===== src/rtl/univ_shift_reg_n.sv =====
// univ_shift_reg_n: parametrised universal shift register with eight per-edge
// modes (hold, shift up/down, load, rotate up/down, arithmetic shift, clear)
// plus a counted burst engine that repeats one shift/rotate mode for a
// programmed number of enabled steps behind a start/busy/done handshake.
module univ_shift_reg_n #(
    parameter int WIDTH = 8,
    parameter int CNT_W = 4
) (
    input  logic             clk,
    input  logic             rst,
    input  logic             en,
    input  logic [2:0]       mode,
    input  logic             sin_lo,
    input  logic             sin_hi,
    input  logic [WIDTH-1:0] pin,
    input  logic             start,
    input  logic [CNT_W-1:0] burst_len,
    output logic [WIDTH-1:0] q,
    output logic             sout_lo,
    output logic             sout_hi,
    output logic             busy,
    output logic             done
);

    localparam logic [2:0] M_HOLD  = 3'b000;
    localparam logic [2:0] M_SHUP  = 3'b001;
    localparam logic [2:0] M_SHDN  = 3'b010;
    localparam logic [2:0] M_LOAD  = 3'b011;
    localparam logic [2:0] M_ROTUP = 3'b100;
    localparam logic [2:0] M_ROTDN = 3'b101;
    localparam logic [2:0] M_ASR   = 3'b110;
    localparam logic [2:0] M_CLR   = 3'b111;

    typedef enum logic {IDLE, RUN} state_t;

    state_t           state_q;
    logic [WIDTH-1:0] data_q;
    logic [CNT_W-1:0] cnt_q;
    logic [2:0]       bmode_q;
    logic             busy_q;
    logic             done_q;

    logic [2:0]       sel_mode;
    logic [WIDTH-1:0] data_d;
    logic             shift_mode;
    logic             start_ok;

    // In RUN the latched burst mode drives the datapath; live mode is ignored.
    assign sel_mode = (state_q == RUN) ? bmode_q : mode;

    // Only shift/rotate modes may be bursted; load, hold and clear cannot.
    always_comb begin
        shift_mode = 1'b0;
        case (mode)
            M_SHUP, M_SHDN, M_ROTUP, M_ROTDN, M_ASR: shift_mode = 1'b1;
            default:                                shift_mode = 1'b0;
        endcase
    end

    assign start_ok = start && shift_mode && (burst_len != '0);

    // Next register value for one step of the selected mode.
    always_comb begin
        data_d = data_q;
        case (sel_mode)
            M_HOLD:  data_d = data_q;
            M_SHUP:  data_d = {data_q[WIDTH-2:0], sin_lo};
            M_SHDN:  data_d = {sin_hi, data_q[WIDTH-1:1]};
            M_LOAD:  data_d = pin;
            M_ROTUP: data_d = {data_q[WIDTH-2:0], data_q[WIDTH-1]};
            M_ROTDN: data_d = {data_q[0], data_q[WIDTH-1:1]};
            M_ASR:   data_d = {data_q[WIDTH-1], data_q[WIDTH-1:1]};
            M_CLR:   data_d = '0;
            default: data_d = data_q;
        endcase
    end

    // Burst FSM and register update; busy/done are registered with the state.
    always_ff @(posedge clk) begin
        if (rst) begin
            state_q <= IDLE;
            data_q  <= '0;
            cnt_q   <= '0;
            bmode_q <= M_HOLD;
            busy_q  <= 1'b0;
            done_q  <= 1'b0;
        end else begin
            done_q <= 1'b0;
            case (state_q)
                IDLE: begin
                    if (start_ok) begin
                        // Acceptance cycle: q holds even with en high.
                        bmode_q <= mode;
                        cnt_q   <= burst_len;
                        busy_q  <= 1'b1;
                        state_q <= RUN;
                    end else if (en) begin
                        data_q <= data_d;
                    end
                end
                RUN: begin
                    if (en) begin
                        data_q <= data_d;
                        cnt_q  <= cnt_q - CNT_W'(1);
                        if (cnt_q == CNT_W'(1)) begin
                            state_q <= IDLE;
                            busy_q  <= 1'b0;
                            done_q  <= 1'b1;
                        end
                    end
                end
                default: begin
                    state_q <= IDLE;
                    busy_q  <= 1'b0;
                end
            endcase
        end
    end

    assign q       = data_q;
    assign sout_lo = data_q[0];
    assign sout_hi = data_q[WIDTH-1];
    assign busy    = busy_q;
    assign done    = done_q;

endmodule


===== config.mk =====
export PLATFORM = ihp-sg13g2
export DESIGN_NAME = univ_shift_reg_n
export DESIGN_NICKNAME = d
export VERILOG_FILES = /design/src/rtl/univ_shift_reg_n.sv
export SDC_FILE = /design/constraint.sdc
export NUM_CORES = 1
export LEC_CHECK = 0
export BUFFER_PORTS_ARGS = -buffer_cell sg13g2_buf_2
export CORE_MARGIN = 20
export CORE_UTILIZATION = 56
export CTS_BUF_LIST = sg13g2_buf_4
export DETAILED_ROUTE_END_ITERATION = 8
export PLACE_DENSITY = 0.83
export RECOVER_POWER = 100
export SLEW_MARGIN = 20
export SYNTH_ARGS = -nofsm -noshare
export SYNTH_HDL_FRONTEND = slang
export SYNTH_SLANG_ARGS = --single-unit

===== constraint.sdc =====
create_clock -name clk -period 1.5 [get_ports clk]
set_clock_uncertainty 0.15 [all_clocks]
set_input_delay 0.3 -clock clk [delete_from_list [all_inputs] [get_ports clk]]
set_output_delay 0.3 -clock clk [all_outputs]
set_load 0.005 [all_outputs]

==> impl_metrics.tcl, run 1 <==
set metrics [dict create \
    dp_cells 198 \
    clk_pin_slew_ns 0.04 \
    finalSetupViolCount 0 \
    path_class "flop to flop" \
    fmaxAchievable_mhz 698.4 \
    num_rows 16 \
    max_slew.worst_pin.slew_ns 0.2232 \
    die_area_um2 10710 \
    vias 1276 \
    drcViolationCount 0 \
    grt_max_degree 9 \
    place_congestion 0.5171 \
    cap_violations 0 \
    routed_wl_mm 4.912 \
    pwr_density_cell_nw_per_um2 436.8 \
    slew_viol_final 0 \
    antenna_found_initial 0 \
    core_area_um2 3803 \
    grtUsageTotal_pct 6.679 \
    port_buffers 32 \
    overflow 0 \
    ios 33 \
    yosysSeqAreaShare_pct 39.07 \
    synth_seq_cells 18 \
    avgSynthCellArea_um2 15.35 \
    hold_path.class "input port to flop" \
    netlist_area_um2 2257 \
    irDropWorstVdd_uv 2312 \
    drtIter0Drc 136 \
    clk_latency_ns 0.19 \
    die_y_um 103.5 \
    nets 228 \
    dr_wl_metal4_um 299 \
    metal3WireLength_mm 1.958 \
    hold_violations 0 \
    r2r_start "state_q" \
    viasPerCell 6.164 \
    setup_ws_ns 0.06808 \
    avgRoutedWirePerCell_um 23.73 \
    status "finished, final reports clean" \
    grt_pass1_wl_mm 7.884 \
    drv_fanout 0 \
    initial_core_util_pct 59.35 \
    p_total_mw 1.191 \
    yosys_warnings 1 \
    fin_util_pct 71.71 \
    cts_tree "done" \
    cts_buffer_depth 2 \
    syn_to_final_growth_pct 20.82 \
    finalCriticalPeriod_ns 1.432 \
    drive_gt1_share_pct 16.43 \
    numCtsBuffers 5 \
    htree_levels 2 \
    cts_root_buf "buf_4" \
    reg2reg_to "q[6]" \
    dpl_worst_slack_ns -0.04593 \
    rrSetupSlack_ns 0.07 \
    cts_sinks 18 \
    startpoint_type "flop" \
    fin_cells 207 \
    slew-limit-headroom_pct 91.10 \
    taps 0 \
    dpl.hpwl_mm 3.825 \
    num_antenna_cells 0 \
    critPathRequiredTime_ns 1.43 \
    drt-metal2-wl_mm 2.640 \
    die_x_um 103.5 \
    leakage_nw 79.33 \
    detail-route-antenna-nets 0 \
    holdPathStages 2 \
    drt-pass1-iter-count 4 \
    synthDistinctLibCells 27 \
    cp_max_fo 8 \
    r2r_cells 6 \
    cp.arrival_ns 1.36 \
    min_to "q[1]" \
    min_period_over_period_pct 95.46 \
    grt_pass1_vias 1238 \
    fin_tns_setup_ns 0 \
    worstHoldStart "rst" \
    syn_inst 147 \
    end_kind "flop" \
]
==> power by group <==
group | switching, mW | internal (mW) | total [mW]
logic | 0.121 | 0.105 | 0.226
clock network | 0.121 | 0.127 | 0.247
registers | 0.0219 | 0.696 | 0.718
total | 0.264 | 0.927 | 1.19
==> layout by cell type (no fill, tap or decap), types with 8 or more instances in the layout <==
cell type and count:
nor3_1 9, a221oi_1 11, a21oi_1 16, tiehi 18
mux2_1 10, buf_2 21, a21o_1 9, dfrbpq_1 18
nand2_1 8, nand2b_1 8, buf_1 24, inv_1 16
==> repair_timing <==
item | 4_1_cts | 5_1_grt
setup buffers | 0 | 2
hold buffers | 0 | 0
setup endpoints to repair | 0 | 6
resized for setup | 0 | 2
==> kinds of logic (layout without fill, tap and decap cells) <==
family	after synthesis	after routing	share of synthesized area [%]
flip-flops	18	18	39.07
other	1	18	0.3216
multiplexers	10	10	8.039
buffers and inverters	23	66	7.958
AO/OA/AOI/OAI	46	46	22.99
XOR/XNOR	1	1	0.6431
AND/OR/NAND/NOR	48	48	20.98
==> stage by stage <==
| step | cell area, um2 | hold slack, ns |
|---|---|---|
| 3_3_place_gp | 2647 | 0.1513 |
| 3_5_place_dp | 2647 | 0.1555 |
| 4_1_cts | 2731 | 0.1123 |
| 2_1_floorplan | 2380 | 0.1364 |
| 5_1_grt | 2727 | 0.1145 |
| 6_report | 2727 | 0.1239 |
==> cell usage after synthesis (all sizes together) <==
| cell | number | share of area [%] |
|---|---|---|
| dfrbpq | 18 | 39 |
| a21oi | 17 | 7.1 |
| inv | 14 | 3.4 |
| a221oi | 11 | 7.1 |
| mux2 | 10 | 8.0 |
| nor3 | 10 | 4.3 |
| a21o | 9 | 5.1 |
| buf | 9 | 4.6 |
| nand2 | 9 | 3.1 |
| nand2b | 8 | 3.2 |
| nor2 | 7 | 2.3 |
| o21ai | 7 | 2.8 |
| and2 | 3 | 1.3 |
| nor2b | 3 | 1.2 |
| nor4 | 3 | 2.9 |
| a22oi | 2 | 0.96 |
| and3 | 2 | 1.1 |
| nand3b | 2 | 1.1 |
| or2 | 1 | 0.48 |
| tiehi | 1 | 0.32 |
| xnor2 | 1 | 0.64 |
==> sequential cells by signal (all words and copies together) (netlist names) <==
register and count:
bmode_q 3, state_q 1, cnt_q 4, busy 1, q 8, done 1
==> per-layer routing <==
| metal | vias to the layer above | track usage, % | share of wire, % |
|---|---|---|---|
| Metal5 | - | 0 | 0.26 |
| Metal4 | 2 | 0.04581 | 6.1 |
| Metal3 | 75 | 9.527 | 40 |
| Metal2 | 561 | 18.37 | 54 |
| Metal1 | 638 | - | - |
==> layout make-up <==
type / instances / area, um2
Clock buffer: 5 / 72.58
Clock inverter: 2 / 10.89
Fill cell: 189 / 1076
Inverter: 14 / 76.20
Multi-Input combinational cell: 105 / 1190
Sequential cell: 18 / 881.8
Tie cell: 18 / 130.6
Timing Repair Buffer: 45 / 364.7
==> how the worst max path moves through the flow <==
stage | start | to | depth (start not counted)
finish | state_q | q[6] | 6
global route | state_q | q[6] | 6
CTS | state_q | q[1] | 6
detailed placement | burst_len[2] | q[1] | 7
global placement | burst_len[2] | q[1] | 7
floorplan | burst_len[2] | q[6] | 6
==> critical path: stages, from the launching register on <==
cell and delay (ns):
dfrbpq_1 0.25, inv_1 0.14, a21oi_2 0.14, a221oi_1 0.24
buf_1 0.13, and2_1 0.14, a21o_1 0.13
No activity file was read; power rests on OpenSTA's default activity.
==> run 2, diff against run 1 <==
==> constraint.sdc (replaced) <==
create_clock -name clk -period 1.41 [get_ports clk]
set_clock_uncertainty 0.15 [all_clocks]
set_input_delay 0.282 -clock clk [delete_from_list [all_inputs] [get_ports clk]]
set_output_delay 0.282 -clock clk [all_outputs]
set_load 0.005 [all_outputs]
==> impl_metrics.tcl, run 2 (synthesis gave the netlist of run 1 again) <==
set metrics [dict create \
    status "finished, final reports clean" \
    hold_violations 0 \
    final_common_cell "buf_1" \
    fin_cells 214 \
    path_cells "buf_2, nor4_2, nor4_1, a221oi_1, buf_2, nand3b_1, a21oi_1" \
    pwr_density_cell_nw_per_um2 458.5 \
    numCtsBuffers 5 \
    drive_gt1_share_pct 18.22 \
    path_class "input port to flop" \
    largest_register_ffs 8 \
    cap_violations 0 \
    cts_tree "done" \
    avgRoutedWirePerCell_um 23.29 \
    drv_fanout 0 \
    critPathRequiredTime_ns 1.33 \
    max_slew.worst_pin.slew_ns 0.2506 \
    viasPerCell 5.855 \
    max_stage_delay_ns 0.26 \
    slew_viol_final 0 \
    end_kind "flop" \
    fmaxAchievable_mhz 752.6 \
    setup_ws_ns 0.08130 \
    fin_util_pct 73.09 \
    leakage_nw 78.06 \
    startpoint_type "input port" \
    htree_levels 2 \
    crit_family "simple AND/OR/NAND/NOR gates" \
    nets 235 \
    finalCriticalPeriod_ns 1.329 \
    cp_max_fo 7 \
    die_y_um 103.5 \
    multi_input_area_um2 1185 \
    path_common_cell "buf_2" \
    cp.arrival_ns 1.25 \
    syn_to_final_growth_pct 23.15 \
    grtUsageTotal_pct 6.767 \
    hold_path.class "input port to flop" \
    fillCellCount 186 \
    drt-pass1-iter-count 4 \
    min_period_over_period_pct 94.23 \
    grt_max_degree 9 \
    final_area_um2 2780 \
    cts_hold_repair.buffers 0 \
    irDropWorstVdd_uv 3211 \
    die_area_um2 10710 \
    dpl.hpwl_mm 3.975 \
    taps 0 \
    grt_pass1_vias 1250 \
    dp_cells 206 \
    drcViolationCount 0 \
    die_x_um 103.5 \
    port_buffers 32 \
    initial_core_util_pct 59.35 \
    place_congestion 0.5141 \
    rsz0062_at_grt "no" \
    cts_root_buf "buf_4" \
    postPlaceCellArea_um2 2707 \
    slew-limit-headroom_pct 90.01 \
    rrSetupSlack_ns 0.09 \
    routed_wl_mm 4.983 \
    slowest_stage "a221oi_1" \
    clk_pin_slew_ns 0.04 \
    vias 1253 \
    cts_buffer_depth 2 \
    ios 33 \
    clk_latency_ns 0.19 \
    dpl_worst_slack_ns -0.1072 \
    num_antenna_cells 0 \
    grt_pass1_wl_mm 7.898 \
    overflow 0 \
    num_rows 16 \
    p_total_mw 1.275 \
    detail-route-antenna-nets 0 \
    path_buf_inv 2 \
    mostFrequentLayoutCells "buf_1, buf_2, tiehi, dfrbpq_1, a21oi_1" \
    finalSetupViolCount 0 \
    antenna_found_initial 0 \
    core_area_um2 3803 \
    cts_sinks 18 \
    regArea_um2 883.6 \
    drtIter0Drc 98 \
]
run 2: layout make-up:
cell class	instances	share of cell area (%)
multi-input cells	105	42.62
flip-flops and latches	18	31.79
repair buffers	52	15.08
tie cells	18	4.700
inverters	14	2.807
clock buffers	5	2.611
clock inverters	2	0.3916
run 2: path summary, 6_finish.rpt:
check | from | to | cells after the start
worst max-delay path | burst_len[2] | q[1] | 7
worst min-delay path | rst | q[1] | 2
worst max register to register | state_q | q[0] | 5
worst min register to register | cnt_q[3] | cnt_q[3] | 2
run 2: repair_timing:
action | CTS | global route
resized for setup | 0 | 7
setup buffers | 0 | 1
endpoints found under the setup margin | 0 | 7
run 2: metal layers:
| metal | track usage, % | up-vias | wire length, um |
|---|---|---|---|
| Metal3 | 8.919 | 49 | 1928 |
| Metal2 | 19.51 | 550 | 2806 |
| Metal4 | 0.1374 | 0 | 249 |
| Metal1 | - | 654 | - |
| Metal5 | 0 | - | 0 |
run 2: where the power goes:
group | switching, mW | internal [mW] | total [mW]
sequential | 0.0246 | 0.741 | 0.766
clock | 0.126 | 0.135 | 0.261
combinational | 0.131 | 0.117 | 0.248
total | 0.282 | 0.993 | 1.27
run 2: metrics by stage:
step	TNS, ns	hold WS (ns)
final	0	0.1057
after global routing	0	0.1038
after CTS	0	0.09719
after detailed placement	-0.3910	0.1576
after global placement	-0.07599	0.1526
after floorplan	0	0.1364
==> run 3, diff against run 2 <==
--- a/config.mk
+++ b/config.mk
@@ -5,12 +5,14 @@
 export SDC_FILE = /design/constraint.sdc
 export NUM_CORES = 1
 export LEC_CHECK = 0
+export ABC_AREA = 1
+export ABC_CLOCK_PERIOD_IN_PS = 1410
 export BUFFER_PORTS_ARGS = -buffer_cell sg13g2_buf_2
-export CORE_MARGIN = 20
+export CORE_MARGIN = 22
 export CORE_UTILIZATION = 56
 export CTS_BUF_LIST = sg13g2_buf_4
 export DETAILED_ROUTE_END_ITERATION = 8
-export PLACE_DENSITY = 0.83
+export PLACE_DENSITY = 0.82
 export RECOVER_POWER = 100
 export SLEW_MARGIN = 20
 export SYNTH_ARGS = -nofsm -noshare
==> impl_metrics.tcl, run 3 <==
set metrics [dict create \
    status "finished, final reports clean" \
    largest_register_ffs 8 \
    path_common_cell "nand2_1" \
    path_buf_inv 2 \
    syn_to_final_growth_pct 16.90 \
    grt_max_degree 9 \
    cp.arrival_ns 1.20 \
    fmaxAchievable_mhz 780.6 \
    overflow 0 \
    num_antenna_cells 0 \
    hold_violations 0 \
    cts_root_buf "buf_4" \
    synth_seq_cells 18 \
    cap_violations 0 \
    die_area_um2 11870 \
    critPathRequiredTime_ns 1.32 \
    netlist_area_um2 2362 \
    nets 256 \
    die_x_um 109.0 \
    port_buffers 32 \
    yosysSeqAreaShare_pct 37.33 \
    ys_top_cells_by_count "nor2_1, nand3_1, nand2_1" \
    irDropWorstVdd_uv 3020 \
    dpl.hpwl_mm 3.848 \
    ios 33 \
    antenna_found_initial 0 \
    routed_wl_mm 4.744 \
    taps 0 \
    htree_levels 2 \
    grt_pass1_vias 1282 \
    finalSetupViolCount 0 \
    synth.most_common_cell "nor2_1" \
    cts_sinks 18 \
    end_kind "flop" \
    path_cells "nand2_1, nand2_1, inv_2, a21oi_2, nand2_2, buf_8, nand2b_1, nand2_1, nor2_1" \
    slew-limit-headroom_pct 91.88 \
    leakage_nw 98.43 \
    hold_path.class "input port to flop" \
    synth_area_leader_cell "dfrbpq_1" \
    vias 1287 \
    dr_wl_metal4_um 225 \
    postCtsSetupBuffers 0 \
    synth_flop_cell "dfrbpq_1" \
    grtUsageTotal_pct 5.860 \
    pwr-share-clk_pct 19.8 \
    initial_core_util_pct 56.73 \
    crit_family "simple AND/OR/NAND/NOR gates" \
    slowest_stage "dfrbpq_2" \
    pwr_density_cell_nw_per_um2 466.1 \
    switching_power_mw 0.2980 \
    fillCellCount 233 \
    dpl_worst_slack_ns 0.03501 \
    numCtsBuffers 5 \
    metal3WireLength_mm 1.956 \
    path_class "flop to flop" \
    yosys-top-cells-area "dfrbpq_1, nand3_1, nor2_1" \
    p_int_mw 0.9891 \
    setup_ws_ns 0.1290 \
    slew_viol_final 0 \
    cts_buffer_depth 2 \
    syn_inst 176 \
    clk_pin_slew_ns 0.04 \
    final_common_cell "nor2_1" \
    cts_tree "done" \
    drv_fanout 0 \
    drt-metal2-wl_mm 2.548 \
    max_stage_delay_ns 0.25 \
    startpoint_type "flop" \
    drt-pass1-iter-count 4 \
    cp_max_fo 8 \
    fin_tns_setup_ns 0 \
    max_slew.worst_pin.slew_ns 0.2037 \
    core_area_um2 4164 \
    avgSynthCellArea_um2 13.42 \
    seq_power_share_pct 60.8 \
    yosys.area.top_type_share_pct 37.33 \
    num_rows 17 \
    fin_util_pct 66.32 \
    viasPerCell 5.477 \
    sw_frac_of_total_pct 23.15 \
    mostFrequentLayoutCells "nor2_1, nand3_1, buf_1, nand2_1, buf_2" \
    p_total_mw 1.287 \
    place_congestion 0.5165 \
    rsz0062_at_grt "no" \
    clk_latency_ns 0.19 \
    finalCriticalPeriod_ns 1.281 \
    drcViolationCount 0 \
    p_comb_share_pct 19.4 \
    drive_gt1_share_pct 20.85 \
    cts_hold_repair.buffers 0 \
    grt_pass1_wl_mm 7.725 \
    yosys_warnings 1 \
    rrSetupSlack_ns 0.13 \
    drtIter0Drc 89 \
    synthDistinctLibCells 25 \
    avgRoutedWirePerCell_um 20.19 \
    die_y_um 109.0 \
    min_period_over_period_pct 90.85 \
    detail-route-antenna-nets 0 \
]
[run 3: cell families (layout without fill, tap and decap cells)]
kind of cell           Yosys count  count (layout)  synth area share, %
AO/OA/AOI/OAI                   22              22                8.754
buffers and inverters           22              64                11.14
flip-flops                      18              18                37.33
other                            1              18               0.3072
AND/OR/NAND/NOR                113             113                42.47
[run 3: per-layer routing]
layer   GRT usage [%]  part of all wire, %
Metal4              0                  4.7
Metal2          15.74                   54
Metal3          8.656                   41
Metal5              0                 0.30
[run 3: cell type report]
class | count | area, um2 | area share (%)
Sequential cell | 18 | 883.6 | 32.00
Clock inverter | 2 | 10.89 | 0.3942
Timing Repair Buffer | 44 | 372.0 | 13.47
Clock buffer | 5 | 72.58 | 2.628
Inverter | 13 | 88.91 | 3.219
Tie cell | 18 | 130.6 | 4.731
Multi-Input combinational cell | 135 | 1203 | 43.56
[run 3: path summary, 6_finish.rpt]
check | from | endpoint | cells after the start
worst min-delay path | rst | busy | 2
worst min register to register | bmode_q[2] | bmode_q[2] | 2
worst max-delay path | state_q | q[1] | 9
worst max register to register | state_q | q[1] | 9
[run 3: what timing repair did]
item	in CTS	in global routing
setup endpoints to repair	0	7
gates resized for setup	0	1
hold endpoints to repair	0	0
[run 3: power by group through the flow]
stage	Clock (mW)	Combinational [mW]	Sequential [mW]
2_1_floorplan	0	0.197	0.779
3_3_place_gp	0	0.245	0.788
3_5_place_dp	0	0.254	0.790
4_1_cts	0.261	0.256	0.782
5_1_grt	0.286	0.282	0.788
6_report	0.255	0.250	0.782
[run 3: metrics by stage]
| stage | instances | hold WS (ns) | instance area (um2) |
|---|---|---|---|
| floorplan | 193 | 0.1153 | 2486 |
| global placement | 228 | 0.1317 | 2709 |
| detailed placement | 228 | 0.1364 | 2709 |
| CTS | 235 | 0.08490 | 2792 |
| global route | 235 | 0.07624 | 2762 |
| finish | 235 | 0.08954 | 2762 |
